This run uses the ASAP7 PDK with modified .lib files. The gates' delay, capacitance and power values were changed, so the results differ from those of the original ASAP7. The other PDK files (.lef, .gds, wire RC) are unchanged.

### config.mk
export PLATFORM = asap7
export DESIGN_NAME = alu_muldiv
export DESIGN_NICKNAME = d
export VERILOG_FILES = /design/src/rtl/alu_pkg.sv /design/src/rtl/alu_base_ops.sv /design/src/rtl/alu_muldiv.sv
export SDC_FILE = /design/constraint.sdc
export NUM_CORES = 2
export LEC_CHECK = 0
export ABC_AREA = 1
export BUFFER_PORTS_ARGS = -buffer_cell BUFx2_ASAP7_75t_R
export CAP_MARGIN = 20
export CELL_PAD_IN_SITES_DETAIL_PLACEMENT = 0
export CELL_PAD_IN_SITES_GLOBAL_PLACEMENT = 2
export CORE_MARGIN = 1.5
export CORE_UTILIZATION = 41
export CORNER = TC
export CTS_CLUSTER_DIAMETER = 25
export DETAILED_ROUTE_END_ITERATION = 16
export GPL_ROUTABILITY_DRIVEN = 1
export PLACE_DENSITY = 0.95
export SLEW_MARGIN = 20
export SYNTH_ARGS = -nofsm -noshare
export SYNTH_HDL_FRONTEND = slang
export SYNTH_SLANG_ARGS = --single-unit
export TC_NLDM_LIB_FILES = /design/modified/asap7sc7p5t_AO_RVT_TT_nldm_211120.lib /design/modified/asap7sc7p5t_INVBUF_RVT_TT_nldm_220122.lib /design/modified/asap7sc7p5t_OA_RVT_TT_nldm_211120.lib /design/modified/asap7sc7p5t_SIMPLE_RVT_TT_nldm_211120.lib /design/modified/asap7sc7p5t_SEQ_RVT_TT_nldm_220123.lib
### constraint.sdc
# times in ps, capacitances in fF
create_clock -name clk -period 1005 [get_ports clk]
set_clock_uncertainty 5 [all_clocks]
set_input_delay 50.25 -clock clk [delete_from_list [all_inputs] [get_ports clk]]
set_output_delay 50.25 -clock clk [all_outputs]
set_load 1 [all_outputs]
### src/rtl/alu_pkg.sv
// Shared definitions for the ALU/multiply-divide unit: default width,
// op-code constants for alu_ctrl, FSM state encoding and operand-sign helpers.
package alu_pkg;

    localparam int ALU_DATA_WIDTH = 32;

    // Base op codes: {func3, func7[5]}
    localparam logic [3:0] OP_ADD  = 4'b0000;
    localparam logic [3:0] OP_SUB  = 4'b0001;
    localparam logic [3:0] OP_SLL  = 4'b0010;
    localparam logic [3:0] OP_SLT  = 4'b0100;
    localparam logic [3:0] OP_SLTU = 4'b0110;
    localparam logic [3:0] OP_XOR  = 4'b1000;
    localparam logic [3:0] OP_SRL  = 4'b1010;
    localparam logic [3:0] OP_SRA  = 4'b1011;
    localparam logic [3:0] OP_OR   = 4'b1100;
    localparam logic [3:0] OP_AND  = 4'b1110;

    // M-extension func3 codes
    localparam logic [2:0] M_MUL    = 3'b000;
    localparam logic [2:0] M_MULH   = 3'b001;
    localparam logic [2:0] M_MULHSU = 3'b010;
    localparam logic [2:0] M_MULHU  = 3'b011;
    localparam logic [2:0] M_DIV    = 3'b100;
    localparam logic [2:0] M_DIVU   = 3'b101;
    localparam logic [2:0] M_REM    = 3'b110;
    localparam logic [2:0] M_REMU   = 3'b111;

    typedef enum logic [1:0] {
        ST_IDLE = 2'b00,
        ST_MUL  = 2'b01,
        ST_DIV  = 2'b10,
        ST_DONE = 2'b11
    } alu_state_e;

    // Operand A is treated as signed for these M ops
    function automatic logic a_is_signed(input logic [2:0] f3);
        logic r;
        case (f3)
            M_MULH, M_MULHSU, M_DIV, M_REM: r = 1'b1;
            default:                        r = 1'b0;
        endcase
        return r;
    endfunction

    // Operand B is treated as signed for these M ops
    function automatic logic b_is_signed(input logic [2:0] f3);
        logic r;
        case (f3)
            M_MULH, M_DIV, M_REM: r = 1'b1;
            default:              r = 1'b0;
        endcase
        return r;
    endfunction

endpackage

### src/rtl/alu_base_ops.sv
// Single-cycle base integer operations. Shifts move B by A[SHAMT_W-1:0];
// unlisted codes produce zero.
module alu_base_ops
    import alu_pkg::*;
#(
    parameter int DATA_WIDTH = ALU_DATA_WIDTH,
    parameter int SHAMT_W    = $clog2(DATA_WIDTH)
) (
    input  logic [3:0]            op,
    input  logic [DATA_WIDTH-1:0] a,
    input  logic [DATA_WIDTH-1:0] b,
    output logic [DATA_WIDTH-1:0] result
);

    logic [SHAMT_W-1:0] shamt_s;

    assign shamt_s = a[SHAMT_W-1:0];

    // Decode the base op code into a result
    always_comb begin
        result = '0;
        case (op)
            OP_ADD:  result = a + b;
            OP_SUB:  result = b - a;
            OP_SLL:  result = b << shamt_s;
            OP_SLT:  result = {{(DATA_WIDTH-1){1'b0}}, ($signed(a) < $signed(b))};
            OP_SLTU: result = {{(DATA_WIDTH-1){1'b0}}, (a < b)};
            OP_XOR:  result = a ^ b;
            OP_SRL:  result = b >> shamt_s;
            OP_SRA:  result = $unsigned($signed(b) >>> shamt_s);
            OP_OR:   result = a | b;
            OP_AND:  result = a & b;
            default: result = '0;
        endcase
    end

endmodule

### src/rtl/alu_muldiv.sv
// ALU with iterative multiply (shift-add) and divide (restoring), one bit per
// cycle over DATA_WIDTH cycles on operand magnitudes, signs fixed on the final
// step. Valid/ready handshake on both sides; result held in DONE until taken.
module alu_muldiv
    import alu_pkg::*;
#(
    parameter int DATA_WIDTH = ALU_DATA_WIDTH,
    parameter int SHAMT_W    = $clog2(DATA_WIDTH)
) (
    input  logic                  clk,
    input  logic                  rst,
    input  logic                  in_valid,
    output logic                  in_ready,
    input  logic [4:0]            alu_ctrl,
    input  logic [DATA_WIDTH-1:0] bus_A,
    input  logic [DATA_WIDTH-1:0] bus_B,
    input  logic                  flush,
    output logic                  out_valid,
    input  logic                  out_ready,
    output logic [DATA_WIDTH-1:0] bus_out,
    output logic                  busy
);

    localparam int W = DATA_WIDTH;

    alu_state_e         state_r;
    logic [W-1:0]       hi_r;        // partial product high / partial remainder
    logic [W-1:0]       lo_r;        // multiplier bits / dividend-quotient bits
    logic [W-1:0]       opb_r;       // multiplicand / divisor magnitude
    logic [W-1:0]       a_raw_r;     // original A, returned for REM by zero
    logic [2:0]         func3_r;
    logic               neg_q_r;     // negate product / quotient at the end
    logic               neg_r_r;     // negate remainder at the end
    logic               dz_r;        // divisor was zero
    logic [SHAMT_W-1:0] cnt_r;

    logic               accept_s;
    logic [2:0]         func3_in_s;
    logic               a_neg_s;
    logic               b_neg_s;
    logic [W-1:0]       a_mag_s;
    logic [W-1:0]       b_mag_s;
    logic [W-1:0]       base_res_s;
    logic [W:0]         mul_sum_s;
    logic [W-1:0]       mul_hi_nxt_s;
    logic [W-1:0]       mul_lo_nxt_s;
    logic [W:0]         div_shift_s;
    logic [W:0]         div_diff_s;
    logic [W-1:0]       rem_nxt_s;
    logic [W-1:0]       quo_nxt_s;
    logic [2*W-1:0]     prod_s;
    logic [2*W-1:0]     prod_fix_s;
    logic [W-1:0]       quo_fix_s;
    logic [W-1:0]       rem_fix_s;
    logic [W-1:0]       final_s;
    logic               last_iter_s;

    assign in_ready    = (state_r == ST_IDLE) || ((state_r == ST_DONE) && out_ready);
    assign accept_s    = in_valid && in_ready && !flush;
    assign busy        = (state_r == ST_MUL) || (state_r == ST_DIV);
    assign func3_in_s  = alu_ctrl[3:1];
    assign last_iter_s = (cnt_r == SHAMT_W'(W - 1));

    alu_base_ops #(
        .DATA_WIDTH (DATA_WIDTH),
        .SHAMT_W    (SHAMT_W)
    ) u_base (
        .op     (alu_ctrl[3:0]),
        .a      (bus_A),
        .b      (bus_B),
        .result (base_res_s)
    );

    // Operand signs and magnitudes for an M op being accepted
    always_comb begin
        a_neg_s = a_is_signed(func3_in_s) & bus_A[W-1];
        b_neg_s = b_is_signed(func3_in_s) & bus_B[W-1];
        if (a_neg_s) begin
            a_mag_s = -bus_A;
        end else begin
            a_mag_s = bus_A;
        end
        if (b_neg_s) begin
            b_mag_s = -bus_B;
        end else begin
            b_mag_s = bus_B;
        end
    end

    // One shift-add multiply step and one restoring divide step
    always_comb begin
        if (lo_r[0]) begin
            mul_sum_s = {1'b0, hi_r} + {1'b0, opb_r};
        end else begin
            mul_sum_s = {1'b0, hi_r};
        end
        mul_hi_nxt_s = mul_sum_s[W:1];
        mul_lo_nxt_s = {mul_sum_s[0], lo_r[W-1:1]};

        div_shift_s = {hi_r, lo_r[W-1]};
        div_diff_s  = div_shift_s - {1'b0, opb_r};
        if (!div_diff_s[W]) begin
            rem_nxt_s = div_diff_s[W-1:0];
            quo_nxt_s = {lo_r[W-2:0], 1'b1};
        end else begin
            rem_nxt_s = div_shift_s[W-1:0];
            quo_nxt_s = {lo_r[W-2:0], 1'b0};
        end
    end

    // Sign correction and selection of the result written on the last step
    always_comb begin
        prod_s = {mul_hi_nxt_s, mul_lo_nxt_s};
        if (neg_q_r) begin
            prod_fix_s = -prod_s;
            quo_fix_s  = -quo_nxt_s;
        end else begin
            prod_fix_s = prod_s;
            quo_fix_s  = quo_nxt_s;
        end
        if (neg_r_r) begin
            rem_fix_s = -rem_nxt_s;
        end else begin
            rem_fix_s = rem_nxt_s;
        end
        final_s = '0;
        case (func3_r)
            M_MUL:                     final_s = prod_fix_s[W-1:0];
            M_MULH, M_MULHSU, M_MULHU: final_s = prod_fix_s[2*W-1:W];
            M_DIV, M_DIVU:             final_s = dz_r ? {W{1'b1}} : quo_fix_s;
            M_REM, M_REMU:             final_s = dz_r ? a_raw_r : rem_fix_s;
            default:                   final_s = '0;
        endcase
    end

    // Control FSM, iteration datapath and registered result
    always_ff @(posedge clk or posedge rst) begin
        if (rst) begin
            state_r   <= ST_IDLE;
            out_valid <= 1'b0;
            bus_out   <= '0;
            hi_r      <= '0;
            lo_r      <= '0;
            opb_r     <= '0;
            a_raw_r   <= '0;
            func3_r   <= 3'b000;
            neg_q_r   <= 1'b0;
            neg_r_r   <= 1'b0;
            dz_r      <= 1'b0;
            cnt_r     <= '0;
        end else if (flush) begin
            state_r   <= ST_IDLE;
            out_valid <= 1'b0;
            bus_out   <= '0;
            cnt_r     <= '0;
        end else begin
            case (state_r)
                ST_IDLE, ST_DONE: begin
                    if (accept_s && !alu_ctrl[4]) begin
                        state_r   <= ST_DONE;
                        out_valid <= 1'b1;
                        bus_out   <= base_res_s;
                    end else if (accept_s) begin
                        state_r   <= func3_in_s[2] ? ST_DIV : ST_MUL;
                        out_valid <= 1'b0;
                        bus_out   <= '0;
                        hi_r      <= '0;
                        lo_r      <= a_mag_s;
                        opb_r     <= b_mag_s;
                        a_raw_r   <= bus_A;
                        func3_r   <= func3_in_s;
                        neg_q_r   <= a_neg_s ^ b_neg_s;
                        neg_r_r   <= a_neg_s;
                        dz_r      <= (bus_B == '0);
                        cnt_r     <= '0;
                    end else if ((state_r == ST_DONE) && out_ready) begin
                        state_r   <= ST_IDLE;
                        out_valid <= 1'b0;
                        bus_out   <= '0;
                    end else begin
                        state_r   <= state_r;
                    end
                end
                ST_MUL, ST_DIV: begin
                    if (state_r == ST_MUL) begin
                        hi_r <= mul_hi_nxt_s;
                        lo_r <= mul_lo_nxt_s;
                    end else begin
                        hi_r <= rem_nxt_s;
                        lo_r <= quo_nxt_s;
                    end
                    if (last_iter_s) begin
                        state_r   <= ST_DONE;
                        out_valid <= 1'b1;
                        bus_out   <= final_s;
                        cnt_r     <= '0;
                    end else begin
                        cnt_r     <= cnt_r + SHAMT_W'(1);
                    end
                end
                default: begin
                    state_r   <= ST_IDLE;
                    out_valid <= 1'b0;
                    bus_out   <= '0;
                    cnt_r     <= '0;
                end
            endcase
        end
    end

endmodule

### asap7_excerpts/config.mk
# Excerpt of asap7/config.mk
# A value set with ?= is a default, which the design's own settings replace.
export DONT_USE_CELLS          = *x1p*_ASAP7* *xp*_ASAP7*
export DONT_USE_CELLS          += SDF* ICG*
export PLACE_DENSITY ?= 0.60
export MIN_ROUTING_LAYER       ?= M2
export MIN_CLK_ROUTING_LAYER   ?= M4
export MAX_ROUTING_LAYER       ?= M7
### asap7_excerpts/tech.lef
# Excerpt of asap7/lef/asap7_tech_1x_201209.lef
LAYER M1
  TYPE ROUTING ;
  DIRECTION VERTICAL ;
  PITCH 0.036 ;
  WIDTH 0.018 ;
END M1
LAYER M2
  TYPE ROUTING ;
  DIRECTION HORIZONTAL ;
  WIDTH 0.018 ;
  PITCH 0.045 0.036 ;
END M2
LAYER M3
  TYPE ROUTING ;
  DIRECTION VERTICAL ;
  PITCH 0.036 ;
  WIDTH 0.018 ;
END M3
LAYER M4
  TYPE ROUTING ;
  DIRECTION HORIZONTAL ;
  PITCH 0.048 ;
  WIDTH 0.024 ;
END M4
LAYER M5
  TYPE ROUTING ;
  DIRECTION VERTICAL ;
  PITCH 0.048 ;
  WIDTH 0.024 ;
END M5
LAYER M6
  TYPE ROUTING ;
  DIRECTION HORIZONTAL ;
  PITCH 0.064 ;
  WIDTH 0.032 ;
END M6
LAYER M7
  TYPE ROUTING ;
  DIRECTION VERTICAL ;
  PITCH 0.064 ;
  WIDTH 0.032 ;
  TYPE ROUTING ;
  DIRECTION VERTICAL ;
END M7
# Excerpt of asap7/lef/asap7sc7p5t_28_R_1x_220121a.lef
SITE asap7sc7p5t
  CLASS CORE ;
  SIZE 0.054 BY 0.270 ;
END asap7sc7p5t
### asap7_excerpts/setRC.tcl
# Excerpt of asap7/setRC.tcl
# kohm/um and fF/um, for estimates until the routed wires are extracted.
set_layer_rc -layer M2 -resistance 4.62311E-02 -capacitance 1.84542E-01
set_layer_rc -layer M3 -resistance 3.63251E-02 -capacitance 1.53955E-01
set_layer_rc -layer M4 -resistance 2.03083E-02 -capacitance 1.89434E-01
set_layer_rc -layer M5 -resistance 1.93005E-02 -capacitance 1.71593E-01
set_layer_rc -layer M6 -resistance 1.18619E-02 -capacitance 1.76146E-01
set_layer_rc -layer M7 -resistance 1.25311E-02 -capacitance 1.47030E-01
set_wire_rc -signal -resistance 3.23151E-02 -capacitance 1.73323E-01
set_wire_rc -clock -resistance 5.13971E-02 -capacitance 1.44549E-01
### asap7_excerpts/modified/cells.lib
/* modified .lib (not the original values) */
/* Excerpt of the modified library that the flow read. Cells: for some kinds of gate, the type with
   the most instances after synthesis. Some cells of the worst setup path after layout are included.
   Some of that path's arcs have their delay table, with only the index points near the path's slews
   and loads. Of an arc's conditions, only those that set its delay on the path are kept. Further
   tables are examples, with their first few index points only. Units and nominal conditions, the
   same in each file, are given once. Other cells, attributes and tables are omitted. */
/* /design/modified/asap7sc7p5t_AO_RVT_TT_nldm_211120.lib (modified) */
library (asap7sc7p5t_AO_RVT_TT_nldm_211120) {
  delay_model : table_lookup;
  capacitive_load_unit (1,ff);
  leakage_power_unit : "1pW";
  time_unit : "1ps";
  voltage_unit : "1V";
  nom_voltage : 0.7;
  lu_table_template (delay_template_7x7_x1) {
    variable_1 : input_net_transition;
    variable_2 : total_output_net_capacitance;
  }
  power_lut_template (power_template_7x7_x1) {
    variable_1 : input_transition_time;
    variable_2 : total_output_net_capacitance;
  }
  cell (AO21x1_ASAP7_75t_R) {
    area : 0.08748;
    leakage_power () {
      value : 75.2265;
    }
    pin (Y) {
      direction : output;
      function : "(A1 * A2) + (B)";
      timing () {
        related_pin : "A1";
        timing_sense : positive_unate;
        timing_type : combinational;
        cell_rise (delay_template_7x7_x1) {
          index_1 ("5, 10, 20");
          index_2 ("0.72, 1.44");
          values ( \
            "14.8091, 17.7157", \
            "15.7931, 18.6983", \
            "17.6006, 20.5089" \
          );
        }
      }
      internal_power () {
        related_pin : "B";
        when : "(!A1 * !A2)";
        rise_power (power_template_7x7_x1) {
          index_1 ("5, 10, 20");
          index_2 ("0.72, 1.44, 2.88");
          values ( \
            "0.0950077, 0.0988184, 0.101938", \
            "0.0910973, 0.0946928, 0.0979273", \
            "0.0872658, 0.0902961, 0.0943779" \
          );
        }
      }
    }
    pin (A1) {
      direction : input;
      capacitance : 0.583826;
      rise_capacitance : 0.583826;
      fall_capacitance : 0.574853;
    }
    pin (A2) {
      direction : input;
      capacitance : 0.598521;
      rise_capacitance : 0.598521;
      fall_capacitance : 0.59809;
    }
    pin (B) {
      direction : input;
      capacitance : 0.599274;
      rise_capacitance : 0.592735;
      fall_capacitance : 0.599274;
    }
  }
}
/* /design/modified/asap7sc7p5t_INVBUF_RVT_TT_nldm_220122.lib (modified) */
library (asap7sc7p5t_INVBUF_RVT_TT_nldm_211120) {
  lu_table_template (delay_template_7x7_x1) {
    variable_1 : input_net_transition;
    variable_2 : total_output_net_capacitance;
  }
  cell (BUFx2_ASAP7_75t_R) {
    area : 0.0729;
    leakage_power () {
      value : 121.419;
    }
    pin (Y) {
      direction : output;
      function : "A";
      timing () {
        related_pin : "A";
        timing_sense : positive_unate;
        timing_type : combinational;
        cell_rise (delay_template_7x7_x1) {
          index_1 ("5, 10");
          index_2 ("1.44, 2.88");
          values ( \
            "20.3955, 24.3887", \
            "22.5365, 26.4457" \
          );
        }
      }
    }
    pin (A) {
      direction : input;
      capacitance : 0.534279;
      rise_capacitance : 0.534279;
      fall_capacitance : 0.53423;
    }
  }
  cell (INVx1_ASAP7_75t_R) {
    area : 0.04374;
    leakage_power () {
      value : 25.5794;
    }
    pin (Y) {
      direction : output;
      function : "!A";
      timing () {
        related_pin : "A";
        timing_sense : negative_unate;
        timing_type : combinational;
        cell_fall (delay_template_7x7_x1) {
          index_1 ("40, 80");
          index_2 ("2.88, 5.76, 11.52");
          values ( \
            "27.779, 39.6054, 60.6301", \
            "37.5122, 53.271, 76.8809" \
          );
        }
      }
    }
    pin (A) {
      direction : input;
      capacitance : 0.588932;
      rise_capacitance : 0.588932;
      fall_capacitance : 0.588665;
    }
  }
}
/* /design/modified/asap7sc7p5t_OA_RVT_TT_nldm_211120.lib (modified) */
library (asap7sc7p5t_OA_RVT_TT_nldm_211120) {
  lu_table_template (delay_template_7x7_x1) {
    variable_1 : input_net_transition;
    variable_2 : total_output_net_capacitance;
  }
  cell (OA21x2_ASAP7_75t_R) {
    area : 0.10206;
    leakage_power () {
      value : 161.818;
    }
    pin (Y) {
      direction : output;
      function : "(A1 * B) + (A2 * B)";
    }
    pin (A1) {
      direction : input;
      capacitance : 0.571325;
      rise_capacitance : 0.563559;
      fall_capacitance : 0.571325;
    }
    pin (A2) {
      direction : input;
      capacitance : 0.602438;
      rise_capacitance : 0.601442;
      fall_capacitance : 0.602438;
    }
    pin (B) {
      direction : input;
      capacitance : 0.589834;
      rise_capacitance : 0.589834;
      fall_capacitance : 0.582064;
    }
  }
  cell (OAI21x1_ASAP7_75t_R) {
    area : 0.11664;
    pin (Y) {
      direction : output;
      function : "(!A1 * !A2) + (!B)";
      timing () {
        related_pin : "A2";
        timing_sense : negative_unate;
        timing_type : combinational;
        cell_rise (delay_template_7x7_x1) {
          index_1 ("10, 20, 40");
          index_2 ("0.72, 1.44, 2.88");
          values ( \
            "12.7431, 15.843, 21.9997", \
            "15.4325, 18.7575, 24.9131", \
            "19.3703, 23.339, 30.42" \
          );
        }
      }
    }
    pin (A1) {
      direction : input;
      capacitance : 1.14577;
      rise_capacitance : 1.14577;
      fall_capacitance : 1.12996;
    }
    pin (A2) {
      direction : input;
      capacitance : 0.981072;
      rise_capacitance : 0.981072;
      fall_capacitance : 0.980995;
    }
    pin (B) {
      direction : input;
      capacitance : 1.28821;
      rise_capacitance : 1.28601;
      fall_capacitance : 1.28821;
    }
  }
}
/* /design/modified/asap7sc7p5t_SIMPLE_RVT_TT_nldm_211120.lib (modified) */
library (asap7sc7p5t_SIMPLE_RVT_TT_nldm_211120) {
  lu_table_template (delay_template_7x7_x1) {
    variable_1 : input_net_transition;
    variable_2 : total_output_net_capacitance;
  }
  power_lut_template (power_template_7x7_x1) {
    variable_1 : input_transition_time;
    variable_2 : total_output_net_capacitance;
  }
  cell (AND2x2_ASAP7_75t_R) {
    area : 0.08748;
    leakage_power () {
      value : 133.31;
    }
    pin (Y) {
      direction : output;
      function : "(A * B)";
      timing () {
        related_pin : "A";
        timing_sense : positive_unate;
        timing_type : combinational;
        cell_rise (delay_template_7x7_x1) {
          index_1 ("5, 10, 20");
          index_2 ("1.44, 2.88, 5.76");
          values ( \
            "20.2102, 23.937, 30.4119", \
            "21.47, 25.1856, 31.6854", \
            "23.8711, 27.5802, 34.0634" \
          );
        }
      }
    }
    pin (A) {
      direction : input;
      capacitance : 0.546158;
      rise_capacitance : 0.546158;
      fall_capacitance : 0.531216;
    }
    pin (B) {
      direction : input;
      capacitance : 0.594744;
      rise_capacitance : 0.594408;
      fall_capacitance : 0.594744;
    }
  }
  cell (FAx1_ASAP7_75t_R) {
    area : 0.20412;
    pin (CON) {
      direction : output;
      function : "(!A * !B) + (!A * !CI) + (!B * !CI)";
      timing () {
        related_pin : "CI";
        timing_sense : negative_unate;
        timing_type : combinational;
        when : "(A * !B)";
        cell_fall (delay_template_7x7_x1) {
          index_1 ("20, 40");
          index_2 ("0.72, 1.44");
          values ( \
            "15.8637, 19.4872", \
            "20.5309, 24.9303" \
          );
        }
      }
    }
    pin (SN) {
      direction : output;
      function : "(A * B * !CI) + (A * !B * CI) + (!A * B * CI) + (!A * !B * !CI)";
    }
    pin (A) {
      direction : input;
      capacitance : 1.80869;
      rise_capacitance : 1.80506;
      fall_capacitance : 1.80869;
    }
    pin (B) {
      direction : input;
      capacitance : 1.97674;
      rise_capacitance : 1.9759;
      fall_capacitance : 1.97674;
    }
    pin (CI) {
      direction : input;
      capacitance : 1.47952;
      rise_capacitance : 1.47738;
      fall_capacitance : 1.47952;
    }
  }
  cell (MAJx2_ASAP7_75t_R) {
    area : 0.13122;
    leakage_power () {
      value : 112.085;
    }
    pin (Y) {
      direction : output;
      function : "(A * B) + (A * C) + (B * C)";
    }
    pin (A) {
      direction : input;
      capacitance : 0.591642;
      rise_capacitance : 0.591281;
      fall_capacitance : 0.591642;
    }
    pin (B) {
      direction : input;
      capacitance : 1.11643;
      rise_capacitance : 1.10758;
      fall_capacitance : 1.11643;
    }
    pin (C) {
      direction : input;
      capacitance : 0.94942;
      rise_capacitance : 0.94942;
      fall_capacitance : 0.948596;
    }
  }
  cell (NAND2x1_ASAP7_75t_R) {
    area : 0.08748;
    leakage_power () {
      value : 77.5502;
    }
    pin (Y) {
      direction : output;
      function : "(!A) + (!B)";
      timing () {
        related_pin : "A";
        timing_sense : negative_unate;
        timing_type : combinational;
        cell_rise (delay_template_7x7_x1) {
          index_1 ("5, 10, 20");
          index_2 ("0.72, 1.44, 2.88");
          values ( \
            "10.5846, 13.6081, 19.5053", \
            "12.3343, 15.4571, 21.3345", \
            "16.0657, 19.1296, 25.0799" \
          );
        }
      }
    }
    pin (A) {
      direction : input;
      capacitance : 1.0991;
      rise_capacitance : 1.0991;
      fall_capacitance : 1.05891;
    }
    pin (B) {
      direction : input;
      capacitance : 1.09927;
      rise_capacitance : 1.09762;
      fall_capacitance : 1.09927;
    }
  }
  cell (NOR2x1_ASAP7_75t_R) {
    area : 0.08748;
    leakage_power () {
      value : 71.3946;
    }
    pin (Y) {
      direction : output;
      function : "(!A * !B)";
      timing () {
        related_pin : "B";
        timing_sense : negative_unate;
        timing_type : combinational;
        cell_rise (delay_template_7x7_x1) {
          index_1 ("10, 20, 40, 80");
          index_2 ("0.72, 1.44, 2.88, 5.76, 11.52, 23.04");
          values ( \
            "6.50801, 8.5287, 12.3095, 19.8372, 34.8767, 64.8563", \
            "8.22619, 10.6029, 14.4874, 22.0408, 37.0307, 66.9236", \
            "10.5027, 13.6773, 18.6666, 26.4297, 41.4582, 71.3758", \
            "13.3332, 17.6599, 24.3215, 34.7521, 50.6133, 80.7149" \
          );
        }
      }
      internal_power () {
        related_pin : "B";
        rise_power (power_template_7x7_x1) {
          index_1 ("5, 10");
          index_2 ("0.72, 1.44, 2.88");
          values ( \
            "0.202992, 0.20697, 0.209829", \
            "0.196556, 0.202678, 0.204376" \
          );
        }
      }
    }
    pin (A) {
      direction : input;
      capacitance : 1.12152;
      rise_capacitance : 1.07939;
      fall_capacitance : 1.12152;
    }
    pin (B) {
      direction : input;
      capacitance : 1.13924;
      rise_capacitance : 1.13924;
      fall_capacitance : 1.13648;
    }
  }
  cell (OR3x1_ASAP7_75t_R) {
    area : 0.08748;
    leakage_power () {
      value : 48.4054;
    }
    pin (Y) {
      direction : output;
      function : "(A) + (B) + (C)";
      timing () {
        related_pin : "A";
        timing_sense : positive_unate;
        timing_type : combinational;
        cell_rise (delay_template_7x7_x1) {
          index_1 ("5, 10");
          index_2 ("0.72, 1.44");
          values ( \
            "11.309, 13.9102", \
            "12.7333, 15.3297" \
          );
        }
      }
    }
    pin (A) {
      direction : input;
      capacitance : 0.597424;
      rise_capacitance : 0.597424;
      fall_capacitance : 0.595306;
    }
    pin (B) {
      direction : input;
      capacitance : 0.558593;
      rise_capacitance : 0.54716;
      fall_capacitance : 0.558593;
    }
    pin (C) {
      direction : input;
      capacitance : 0.558881;
      rise_capacitance : 0.546383;
      fall_capacitance : 0.558881;
    }
  }
  cell (TIEHIx1_ASAP7_75t_R) {
    area : 0.04374;
    leakage_power () {
      value : 0.42088;
    }
    pin (H) {
      direction : output;
      function : "1";
    }
  }
  cell (XOR2x2_ASAP7_75t_R) {
    area : 0.16038;
    leakage_power () {
      value : 143.577;
    }
    pin (Y) {
      direction : output;
      function : "(A * !B) + (!A * B)";
      timing () {
        related_pin : "A";
        timing_sense : positive_unate;
        timing_type : combinational;
        when : "!B";
        cell_rise (delay_template_7x7_x1) {
          index_1 ("5, 10");
          index_2 ("1.44, 2.88");
          values ( \
            "20.1577, 23.5763", \
            "21.2133, 24.6296" \
          );
        }
      }
    }
    pin (A) {
      direction : input;
      capacitance : 0.755086;
      rise_capacitance : 0.688101;
      fall_capacitance : 0.755086;
    }
    pin (B) {
      direction : input;
      capacitance : 0.797065;
      rise_capacitance : 0.797065;
      fall_capacitance : 0.790756;
    }
  }
}
/* /design/modified/asap7sc7p5t_SEQ_RVT_TT_nldm_220123.lib (modified) */
library (asap7sc7p5t_SEQ_RVT_TT_nldm_220123) {
  lu_table_template (delay_template_7x7) {
    variable_1 : input_net_transition;
    variable_2 : total_output_net_capacitance;
  }
  power_lut_template (passive_power_template_7x1) {
    variable_1 : input_transition_time;
  }
  cell (DFFASRHQNx1_ASAP7_75t_R) {
    area : 0.37908;
    leakage_power () {
      value : 256.814;
    }
    pin (QN) {
      direction : output;
      function : "IQN";
      timing () {
        related_pin : "CLK";
        timing_sense : non_unate;
        timing_type : rising_edge;
        cell_rise (delay_template_7x7) {
          index_1 ("20, 40");
          index_2 ("5.76, 11.52, 23.04");
          values ( \
            "55.57, 71.6074, 101.866", \
            "59.2516, 75.273, 105.636" \
          );
        }
      }
    }
    pin (CLK) {
      direction : input;
      capacitance : 0.573995;
      rise_capacitance : 0.573995;
      fall_capacitance : 0.571759;
      internal_power () {
        when : "(!D * !RESETN * !SETN * !QN)";
        rise_power (passive_power_template_7x1) {
          index_1 ("5, 10");
          values ( \
            "0.168219, 0.166388" \
          );
        }
      }
    }
    pin (D) {
      direction : input;
      capacitance : 0.696482;
      rise_capacitance : 0.696482;
      fall_capacitance : 0.692856;
    }
    pin (RESETN) {
      direction : input;
      capacitance : 0.91734;
      rise_capacitance : 0.91734;
      fall_capacitance : 0.914282;
    }
    pin (SETN) {
      direction : input;
      capacitance : 1.33852;
      rise_capacitance : 1.33578;
      fall_capacitance : 1.33852;
    }
    ff (IQN,IQNN) {
      clear : "!SETN";
      clocked_on : "CLK";
      next_state : "!D";
      preset : "!RESETN";
    }
  }
}
The following results are with the modified .lib, not the original.
After elaboration in Yosys (flattened, before gate mapping)
Index checks and enable logic that the tools add are counted.
- register bits after elaboration: 174
- bits of input ports: 74
- output and inout port bits: 35
- word-level logic and storage cells: 134
- add/sub/neg operators: 10
- order comparisons: 2
- equal/unequal tests: 30
- shifts and indexed selects: 3
- multiplexer cells: 46
- bitwise operators: 8
- reduce and logical (&&, ||, !) cells: 23
- operators by type and width (operator ; number):
    2-to-1 mux 32 bit ; 18
    one-hot mux 32 bit (10 select lines) ; 1
    one-hot mux 32 bit (2 select lines) ; 3
    negator 32 bit ; 4
    one-hot mux 32 bit (4 select lines) ; 1
    < comparator 32 bit ; 2
    2-to-1 mux 64 bit ; 1
    negator 64 bit ; 1
    adder 32 x 32 -> 33 bit ; 1
    2-to-1 mux 33 bit ; 1
    subtractor 33 x 32 -> 33 bit ; 1
    adder 32 bit ; 1
    bitwise AND 32 bit ; 1
    zero test 32 bit ; 1
    bitwise OR 32 bit ; 1
    << shifter 32 x 5 -> 32 bit ; 1
    >> shifter 32 x 5 -> 32 bit ; 1
    >>> shifter 32 x 5 -> 32 bit ; 1
    subtractor 32 bit ; 1
    bitwise XOR 32 bit ; 1
    == test 4 bit, second input constant ; 5
    2-to-1 mux 5 bit ; 4
    == test 3 bit, second input constant ; 6
    2-to-1 mux 2 bit ; 6
    other kinds (31) ; 58

Longest topological paths before layout
- depth in word-level cells: 9
- mapped depth: 30
- mapped depth without buffers: 29

Hierarchy
From an unflattened synthesis, not the netlist that was laid out.
- cell total of the unflattened synthesis: 4875
- area total of the unflattened synthesis: 523.670 um^2
- modules (own cells, without submodules) (module ; times used ; cells an instance ; area an instance (um^2) ; seq. area each (um^2)):
    alu_muldiv ; 1 ; 3030 ; 338.839 ; 65.960
    alu_base_ops ; 1 ; 1845 ; 184.831 ; 0.000

Worst setup path after synthesis
No wires, ideal clock.
- path type: register -> register
- from: reg hi_r[1]
- to: reg bus_out[22]
- setup time: 12.3 ps
- arrival time: 501.5 ps
- required time: 987.7 ps
- setup slack: 486.2 ps
- stages on the path, launching flop included: 26
- buffers on the path: 2
- clock period less this slack: 518.8 ps
- path through: DFFASRHQNx1 BUFx2 INVx1 FAx1 INVx1 AOI21x1 INVx1 AND3x1 NOR3x1 XOR2x2 AO21x1 BUFx2 NOR2x1 INVx1 NOR2x1 INVx1 NOR2x1 NOR2x1 NOR2x1 INVx1 AOI21x1 INVx1 NOR2x1 NOR2x1 NOR2x1 NOR2x1
- word-level cells in the longest chain between the ends: 9
- elaborated cells between the ends (all ways): 17
- classes of those cells: add/sub: 5; mux: 12
- ends and longest elaborated chain (element ; RTL line ; text):
    start: declaration ; alu_muldiv.sv:27 ; logic [W-1:0] hi_r;
    start signal: assignment ; alu_muldiv.sv:186 ; hi_r <= mul_hi_nxt_s;
    start signal: assignment ; alu_muldiv.sv:189 ; hi_r <= rem_nxt_s;
    subtractor 33 x 32 -> 33 bit ; alu_muldiv.sv:101 ; div_diff_s = div_shift_s - {1'b0, opb_r};
    2-to-1 mux 32 bit / 2-to-1 mux 1 bit (equally long branches) ; alu_muldiv.sv:102 ; if (!div_diff_s[W]) begin
    negator 32 bit, on equally long branches ; alu_muldiv.sv:122, alu_muldiv.sv:116 ;
    2-to-1 mux 32 bit, on equally long branches ; alu_muldiv.sv:121, alu_muldiv.sv:114 ;
    2-to-1 mux 32 bit, on equally long branches ; alu_muldiv.sv:131, alu_muldiv.sv:130 ;
    one-hot mux 32 bit (4 select lines) * ; alu_muldiv.sv:127 ; case (func3_r)
    2-to-1 mux 32 bit * ; alu_muldiv.sv:192 ; if (last_iter_s) begin
    one-hot mux 32 bit (2 select lines) * ; alu_muldiv.sv:157 ; case (state_r)
    2-to-1 mux 32 bit * ; alu_muldiv.sv:151 ; end else if (flush) begin
    end signal: assignment ; alu_muldiv.sv:162 ; bus_out <= base_res_s;
    end signal: assignment ; alu_muldiv.sv:195 ; bus_out <= final_s;
    end: declaration ; alu_muldiv.sv:20 ; output logic [DATA_WIDTH-1:0] bus_out,
Mark *: on every way between the ends. The rest lies on a longest branch, timed or not. The select of a mux whose other input is x is not followed.
A chain may end at the register's enable or synchronous reset.

Worst setup path in the final report
- from: reg lo_r[31]
- to: reg bus_out[22]
- word-level cells in the longest chain between the ends: 9
- elaborated cells between the ends (all ways): 15
- classes of those cells: add/sub: 4; mux: 11
- ends and longest elaborated chain (element ; RTL line ; text):
    start: declaration ; alu_muldiv.sv:28 ; logic [W-1:0] lo_r;
    start signal: assignment ; alu_muldiv.sv:168 ; lo_r <= a_mag_s;
    start signal: assignment ; alu_muldiv.sv:187 ; lo_r <= mul_lo_nxt_s;
    start signal: assignment ; alu_muldiv.sv:190 ; lo_r <= quo_nxt_s;
    subtractor 33 x 32 -> 33 bit ; alu_muldiv.sv:101 ;
    2-to-1 mux 32 bit / 2-to-1 mux 1 bit (equally long branches) ; alu_muldiv.sv:102 ;
    negator 32 bit, on equally long branches ; alu_muldiv.sv:122, alu_muldiv.sv:116 ;
    2-to-1 mux 32 bit, on equally long branches ; alu_muldiv.sv:121, alu_muldiv.sv:114 ;
    2-to-1 mux 32 bit, on equally long branches ; alu_muldiv.sv:131, alu_muldiv.sv:130 ;
    one-hot mux 32 bit (4 select lines) * ; alu_muldiv.sv:127 ;
    2-to-1 mux 32 bit * ; alu_muldiv.sv:192 ;
    one-hot mux 32 bit (2 select lines) * ; alu_muldiv.sv:157 ;
    2-to-1 mux 32 bit * ; alu_muldiv.sv:151 ;
Marked as above.

Use of the excerpt's cells after synthesis
- cells by type (cell ; number ; area of all instances (um^2)):
    NOR2x1 ; 1117 ; 97.715
    INVx1 ; 576 ; 25.194
    AO21x1 ; 527 ; 46.102
    NAND2x1 ; 249 ; 21.783
    BUFx2 ; 212 ; 15.455
    OA21x2 ; 194 ; 19.800
    DFFASRHQNx1 ; 174 ; 65.960
    XOR2x2 ; 171 ; 27.425
    AND2x2 ; 137 ; 11.985
    OAI21x1 ; 96 ; 11.197
    OR3x1 ; 95 ; 8.311
    MAJx2 ; 17 ; 2.231
    FAx1 ; 4 ; 0.816
    TIEHIx1 ; 1 ; 0.044
    other types (31) ; 971 ; 122.647
    all cells ; 4541 ; 476.664

Worst setup path after layout, arc by arc
With extracted wires. A load is pins plus wire; the timer also models wire resistance, so a delay can differ from the table's value at that load.
- path type: register -> register
- clock arrival at the launching flip-flop: 101.6 ps
- arc by arc (cell ; pins ; edges ; wire delay to the input (ps) ; input slew (ps) ; fanout ; load (fF) ; cell delay (ps) ; arrival at the output (ps)):
    DFFASRHQNx1 ; CLK -> QN ; rise -> rise ; 0.0 ; 20.4 ; 6 ; 5.84 ; 55.7 ; 157.3
    INVx1 ; A -> Y ; rise -> fall ; 0.5 ; 43.2 ; 4 ; 6.06 ; 41.3 ; 199.1
    NOR2x1 ; B -> Y ; fall -> rise ; 1.5 ; 56.2 ; 2 ; 2.73 ; 20.3 ; 220.9
    FAx1 ; CI -> CON ; rise -> fall ; 0.2 ; 25.8 ; 1 ; 0.70 ; 17.1 ; 238.1
    INVx1 ; A -> Y ; fall -> rise ; 0.0 ; 25.4 ; 2 ; 2.25 ; 22.9 ; 261.1
    NOR3x1 ; C -> Y ; rise -> fall ; 0.2 ; 29.3 ; 1 ; 1.27 ; 14.6 ; 275.9
    NOR2x1 ; A -> Y ; fall -> rise ; 0.1 ; 14.8 ; 3 ; 3.38 ; 15.2 ; 291.1
    NOR2x1 ; B -> Y ; rise -> fall ; 0.4 ; 23.2 ; 1 ; 1.14 ; 9.5 ; 301.0
    NOR2x1 ; A -> Y ; fall -> rise ; 0.0 ; 10.0 ; 3 ; 4.21 ; 16.2 ; 317.3
    NOR2x1 ; B -> Y ; rise -> fall ; 1.0 ; 28.5 ; 1 ; 2.21 ; 13.3 ; 331.5
    NOR2x2 ; A -> Y ; fall -> rise ; 0.1 ; 14.9 ; 3 ; 3.80 ; 11.1 ; 342.7
    NOR2x1 ; B -> Y ; rise -> fall ; 0.8 ; 17.1 ; 2 ; 2.71 ; 12.1 ; 355.7
    [3 not listed] ; n/a ; n/a ; n/a ; n/a ; n/a ; n/a ; n/a ; n/a
    NOR2x1 ; B -> Y ; rise -> fall ; 1.2 ; 118.8 ; 2 ; 2.01 ; 23.1 ; 652.3
    NOR2x1 ; B -> Y ; fall -> rise ; 0.1 ; 33.9 ; 15 ; 16.48 ; 51.3 ; 703.8
    NOR2x1 ; B -> Y ; rise -> fall ; 3.5 ; 113.8 ; 2 ; 1.80 ; 21.6 ; 728.9
    OAI21x1 ; A2 -> Y ; fall -> rise ; 0.1 ; 24.2 ; 1 ; 0.65 ; 15.9 ; 744.9
    AO21x1 ; B -> Y ; rise -> rise ; 0.0 ; 32.7 ; 1 ; 0.73 ; 18.6 ; 763.5
    AO21x1 ; A1 -> Y ; rise -> rise ; 0.1 ; 11.5 ; 1 ; 1.29 ; 18.3 ; 781.9
    AOI21x1 ; B -> Y ; rise -> fall ; 0.1 ; 16.4 ; 1 ; 0.75 ; 8.8 ; 790.8
    INVx1 ; A -> Y ; fall -> rise ; 0.1 ; 13.2 ; 1 ; 1.19 ; 13.2 ; 804.0
    NOR2x1 ; A -> Y ; rise -> fall ; 0.1 ; 16.1 ; 1 ; 1.81 ; 10.9 ; 814.9
    NOR2x1 ; B -> Y ; fall -> rise ; 0.3 ; 12.7 ; 1 ; 1.91 ; 10.2 ; 825.4
    NOR2x1 ; B -> Y ; rise -> fall ; 0.3 ; 27.7 ; 1 ; 1.24 ; 10.5 ; 836.2
    NOR2x1 ; B -> Y ; fall -> rise ; 0.1 ; 14.7 ; 1 ; 0.76 ; 7.4 ; 843.7
- arrival time: 843.8 ps
- required time: 1085.0 ps
- setup slack: 241.3 ps

The following results are with the modified .lib, not the original.
==> results.md <==
- Main synth FF type: DFFASRHQNx1
- First-pass GRT wire length: around 23000 µm
- Final net count: approximately 4700
- Routed M3 length: approximately 8200 µm
- I/O pins: between 100 and 150
- Final min period: between 700 and 800 ps
- Yosys Warn Count: 1
- Fill cells: ~6300
- DRC: 0
- Share of cells above drive strength 1: about 20%
- Initial DRC Count: 855
- Static Leak: around 260 nW
- Critical Path RT: between 1000 and 1500 ps
- Syn Area/Cell: approximately 0.10 µm²
- PD cells: 8336 nW/µm²
- Hold Path Origin: bus_B[29]
- CP arrival: about 840 ps
- Final design utilization: 43.04%
- Post-place instance area: ~480 µm²
- M2 WL: around 5600 µm
- FF-to-FF Start: lo_r[31]
- Worst setup path startpoint: lo_r[31]
- Crit Path Class: reg2reg
- Core outline area: 1150 µm²
- Post-Synthesis Cells: approximately 4500
- TNS Setup: 0 ps
- Total setup buffers inserted after CTS: 0
- Synth top area cells: NOR2x1 20%, DFFASRHQNx1 14%, AO21x1 9.7%, AOI21x1 7.8%, XOR2x2 5.8%
- Post-DRT Antenna Nets: 0
- Vias in the first global route: between 30000 and 40000
- Fin Hold WS: between 6 and 7 ps
- Final Instance Area: approximately 490 µm²
- FFs w/ async S/R, synth: 100.0%
- Fin. Hold Viols: 0
- Fin crit share: roughly three quarters
- Clock Path Buffers: 2
- Worst Hold Depth: 3
- Slew at the pin with the worst max-slew slack: 258.4 ps
- Ant. Diodes: 0
- Reg clk slew, reported paths: a little over 20 ps
- Critical Path Source Type: flop
- Clock tree sinks: 174
- Pre-CTS WS: 258.2 ps
- Fin. max-slew vios: 0
- Cell area after synthesis: approximately 480 µm²
- RSZ-0062 raised after global routing: no
- Worst setup margin: 241.3 ps
- Max IR drop VDD: roughly 0.0031 V
- Final Wtd Congestion: 0.6786
- Yosys cell types: 45
- TritonCTS clock tree: done
- Slowest-stage cell, CP: NOR2x2
- Seq/Total Area, Yosys: about 14%
- Vias: between 40000 and 50000
- Max Freq: around 1300 MHz
- Buffers on Ports: roughly 110
- Routed wl M4: 1944 µm
- Starting Density: between 40% and 50%
- Reg-to-reg endpoint: bus_out[22]
- Largest area contributor in the netlist: NOR2x1
- Worst setup EP type: flop
- Critical path fanouts, max: just over 40
- Root buf cell: BUFx8
- Worst relative slew slack: about 19%
- Synth Register Bits: between 150 and 200
- FF-to-FF setup slack: 241 ps
- H-Tree Depth: 4
- Cell mode on critical path: NOR2x1
- WL/cell: 3.263 µm
- Final wirelength: between 15000 and 20000 µm
- Worst Setup EP: bus_out[22]
- Delay of the slowest cell on the worst path: ~96 ps
- Core Rows: around 130
- Dpl hpwl: roughly 13000 µm
- Num CTS Buffers: 17
- Syn-to-layout area delta: 3.839%
- Routed vias/inst: approximately 8.3
- Horiz. Die Dim: about 37 µm
- Clock Latency Late Sink: roughly 100 ps
- Drt first pass iters: 5
- Total GRT Usage: between 10% and 20%
- Largest net degree at the start of global routing: 76
- Die area: 1376 µm²
- Top-area cell type share of the netlist area: between 20 and 25%
- Die H: between 30 and 40 µm
- Final setup violation count: 0
- GRT overflow: 0
- Reg2reg path depth: 26
- Hold crit path type: in2reg
- Max-cap violations: 0
- Outcome: completed
## worst max-delay path: cells and delay by family, from the launching register on
kind	cells	cell delay, ps
buffers and inverters	4	167
DFF	1	56
AOI/OAI and AO/OA	4	62
adders and majority gates	1	17
and+or+nand+nor	17	424
## power breakdown
group / internal [mW] / total (mW) / switching, mW
Clock: 0.128 / 0.252 / 0.124
Sequential: 0.218 / 0.404 / 0.185
Combinational: 1.21 / 3.47 / 2.26
Total: 1.56 / 4.13 / 2.57
## layout by cell type (no fill, tap or decap), types with 24 or more instances in the layout
cell	Yosys	routed
NAND2x1	249	249
BUFx3	43	34
INVx2	19	27
OA22x2	24	24
OAI21x1	96	96
INVx1	576	567
BUFx2	212	139
DFFASRHQNx1	174	174
AOI21x1	320	320
AOI221x1	25	25
AOI22x1	47	47
OA211x2	27	27
AND3x1	88	88
TIEHIx1	1	174
AND2x2	137	137
AO21x1	527	527
NOR2x1	1117	1117
AO221x1	29	29
NOR3x1	113	113
OA21x2	194	194
XOR2x2	171	171
OR3x1	95	95
OR2x2	24	24
XNOR2x2	59	59
## through the flow
stage | total power [mW] | instances
final | 4.126 | 4958
after global routing | 4.260 | 4958
after CTS | 4.087 | 4955
after detailed placement | 3.822 | 4891
after global placement | 3.818 | 4891
after floorplan | 3.402 | 4714
## area by class of cell
type | instances | area (µm²) | share of cell area, %
timing repair buffer | 183 | 15.10 | 3.052
clock inverter | 15 | 4.272 | 0.8631
tie | 174 | 7.611 | 1.538
inverter | 596 | 26.54 | 5.361
multi-input combinational | 3486 | 361.0 | 72.94
sequential | 174 | 65.96 | 13.33
clock buffer | 17 | 5.307 | 1.072
tap | 313 | 9.127 | 1.844
## flip-flops by register name, summed over array words and instances, names as in the netlist
name	flops
a_raw_r	32
bus_out	32
hi_r	32
lo_r	32
opb_r	32
cnt_r	5
func3_r	3
state_r	2
dz_r	1
neg_q_r	1
neg_r_r	1
out_valid	1
## worst min-delay path by stage
stage,to,slack (ps)
final,opb_r[29],6
after global routing,a_raw_r[30],2
after detailed placement,lo_r[21],36
after floorplan,bus_out[13],34
after global placement,lo_r[21],36
after CTS,func3_r[1],1
## per-layer routing
layer / part of all wire [%] / track usage [%] / vias up
M2: 35 / 30.13 / 22888
M4: 12 / 3.452 / 291
M5: 3.0 / 2.761 / 4
M6: 0.037 / 0 / 0
M3: 50 / 28.95 / 2997
M7: 0 / 0 / -
M1: - / - / 14775
## kinds of logic (layout without fill, tap and decap cells)
kind of cell | count (synthesis) | count (layout) | share of synthesized area [%]
AO/OA/AOI/OAI | 1335 | 1335 | 30.12
XOR/XNOR | 237 | 237 | 7.996
adder cells (fa/ha/maj) | 21 | 21 | 0.6393
buffers and inverters | 880 | 811 | 10.41
flip-flops | 174 | 174 | 13.84
other | 1 | 174 | 0.009176
AND/OR/NAND/NOR | 1893 | 1893 | 36.99
## cell usage after synthesis, types with 25 or more instances
| master | number |
|---|---|
| AND2x2 | 137 |
| AND3x1 | 88 |
| AO21x1 | 527 |
| AO221x1 | 29 |
| AOI21x1 | 320 |
| AOI221x1 | 25 |
| AOI22x1 | 47 |
| BUFx2 | 212 |
| BUFx3 | 43 |
| DFFASRHQNx1 | 174 |
| INVx1 | 576 |
| NAND2x1 | 249 |
| NOR2x1 | 1117 |
| NOR3x1 | 113 |
| OA211x2 | 27 |
| OA21x2 | 194 |
| OAI21x1 | 96 |
| OR3x1 | 95 |
| XNOR2x2 | 59 |
| XOR2x2 | 171 |
## what timing repair did
item,4_1_cts,5_1_grt
hold endpoints to repair,39,11
gates resized for setup,0,0
hold buffers,32,1
No activity file was read; power rests on OpenSTA's default activity.
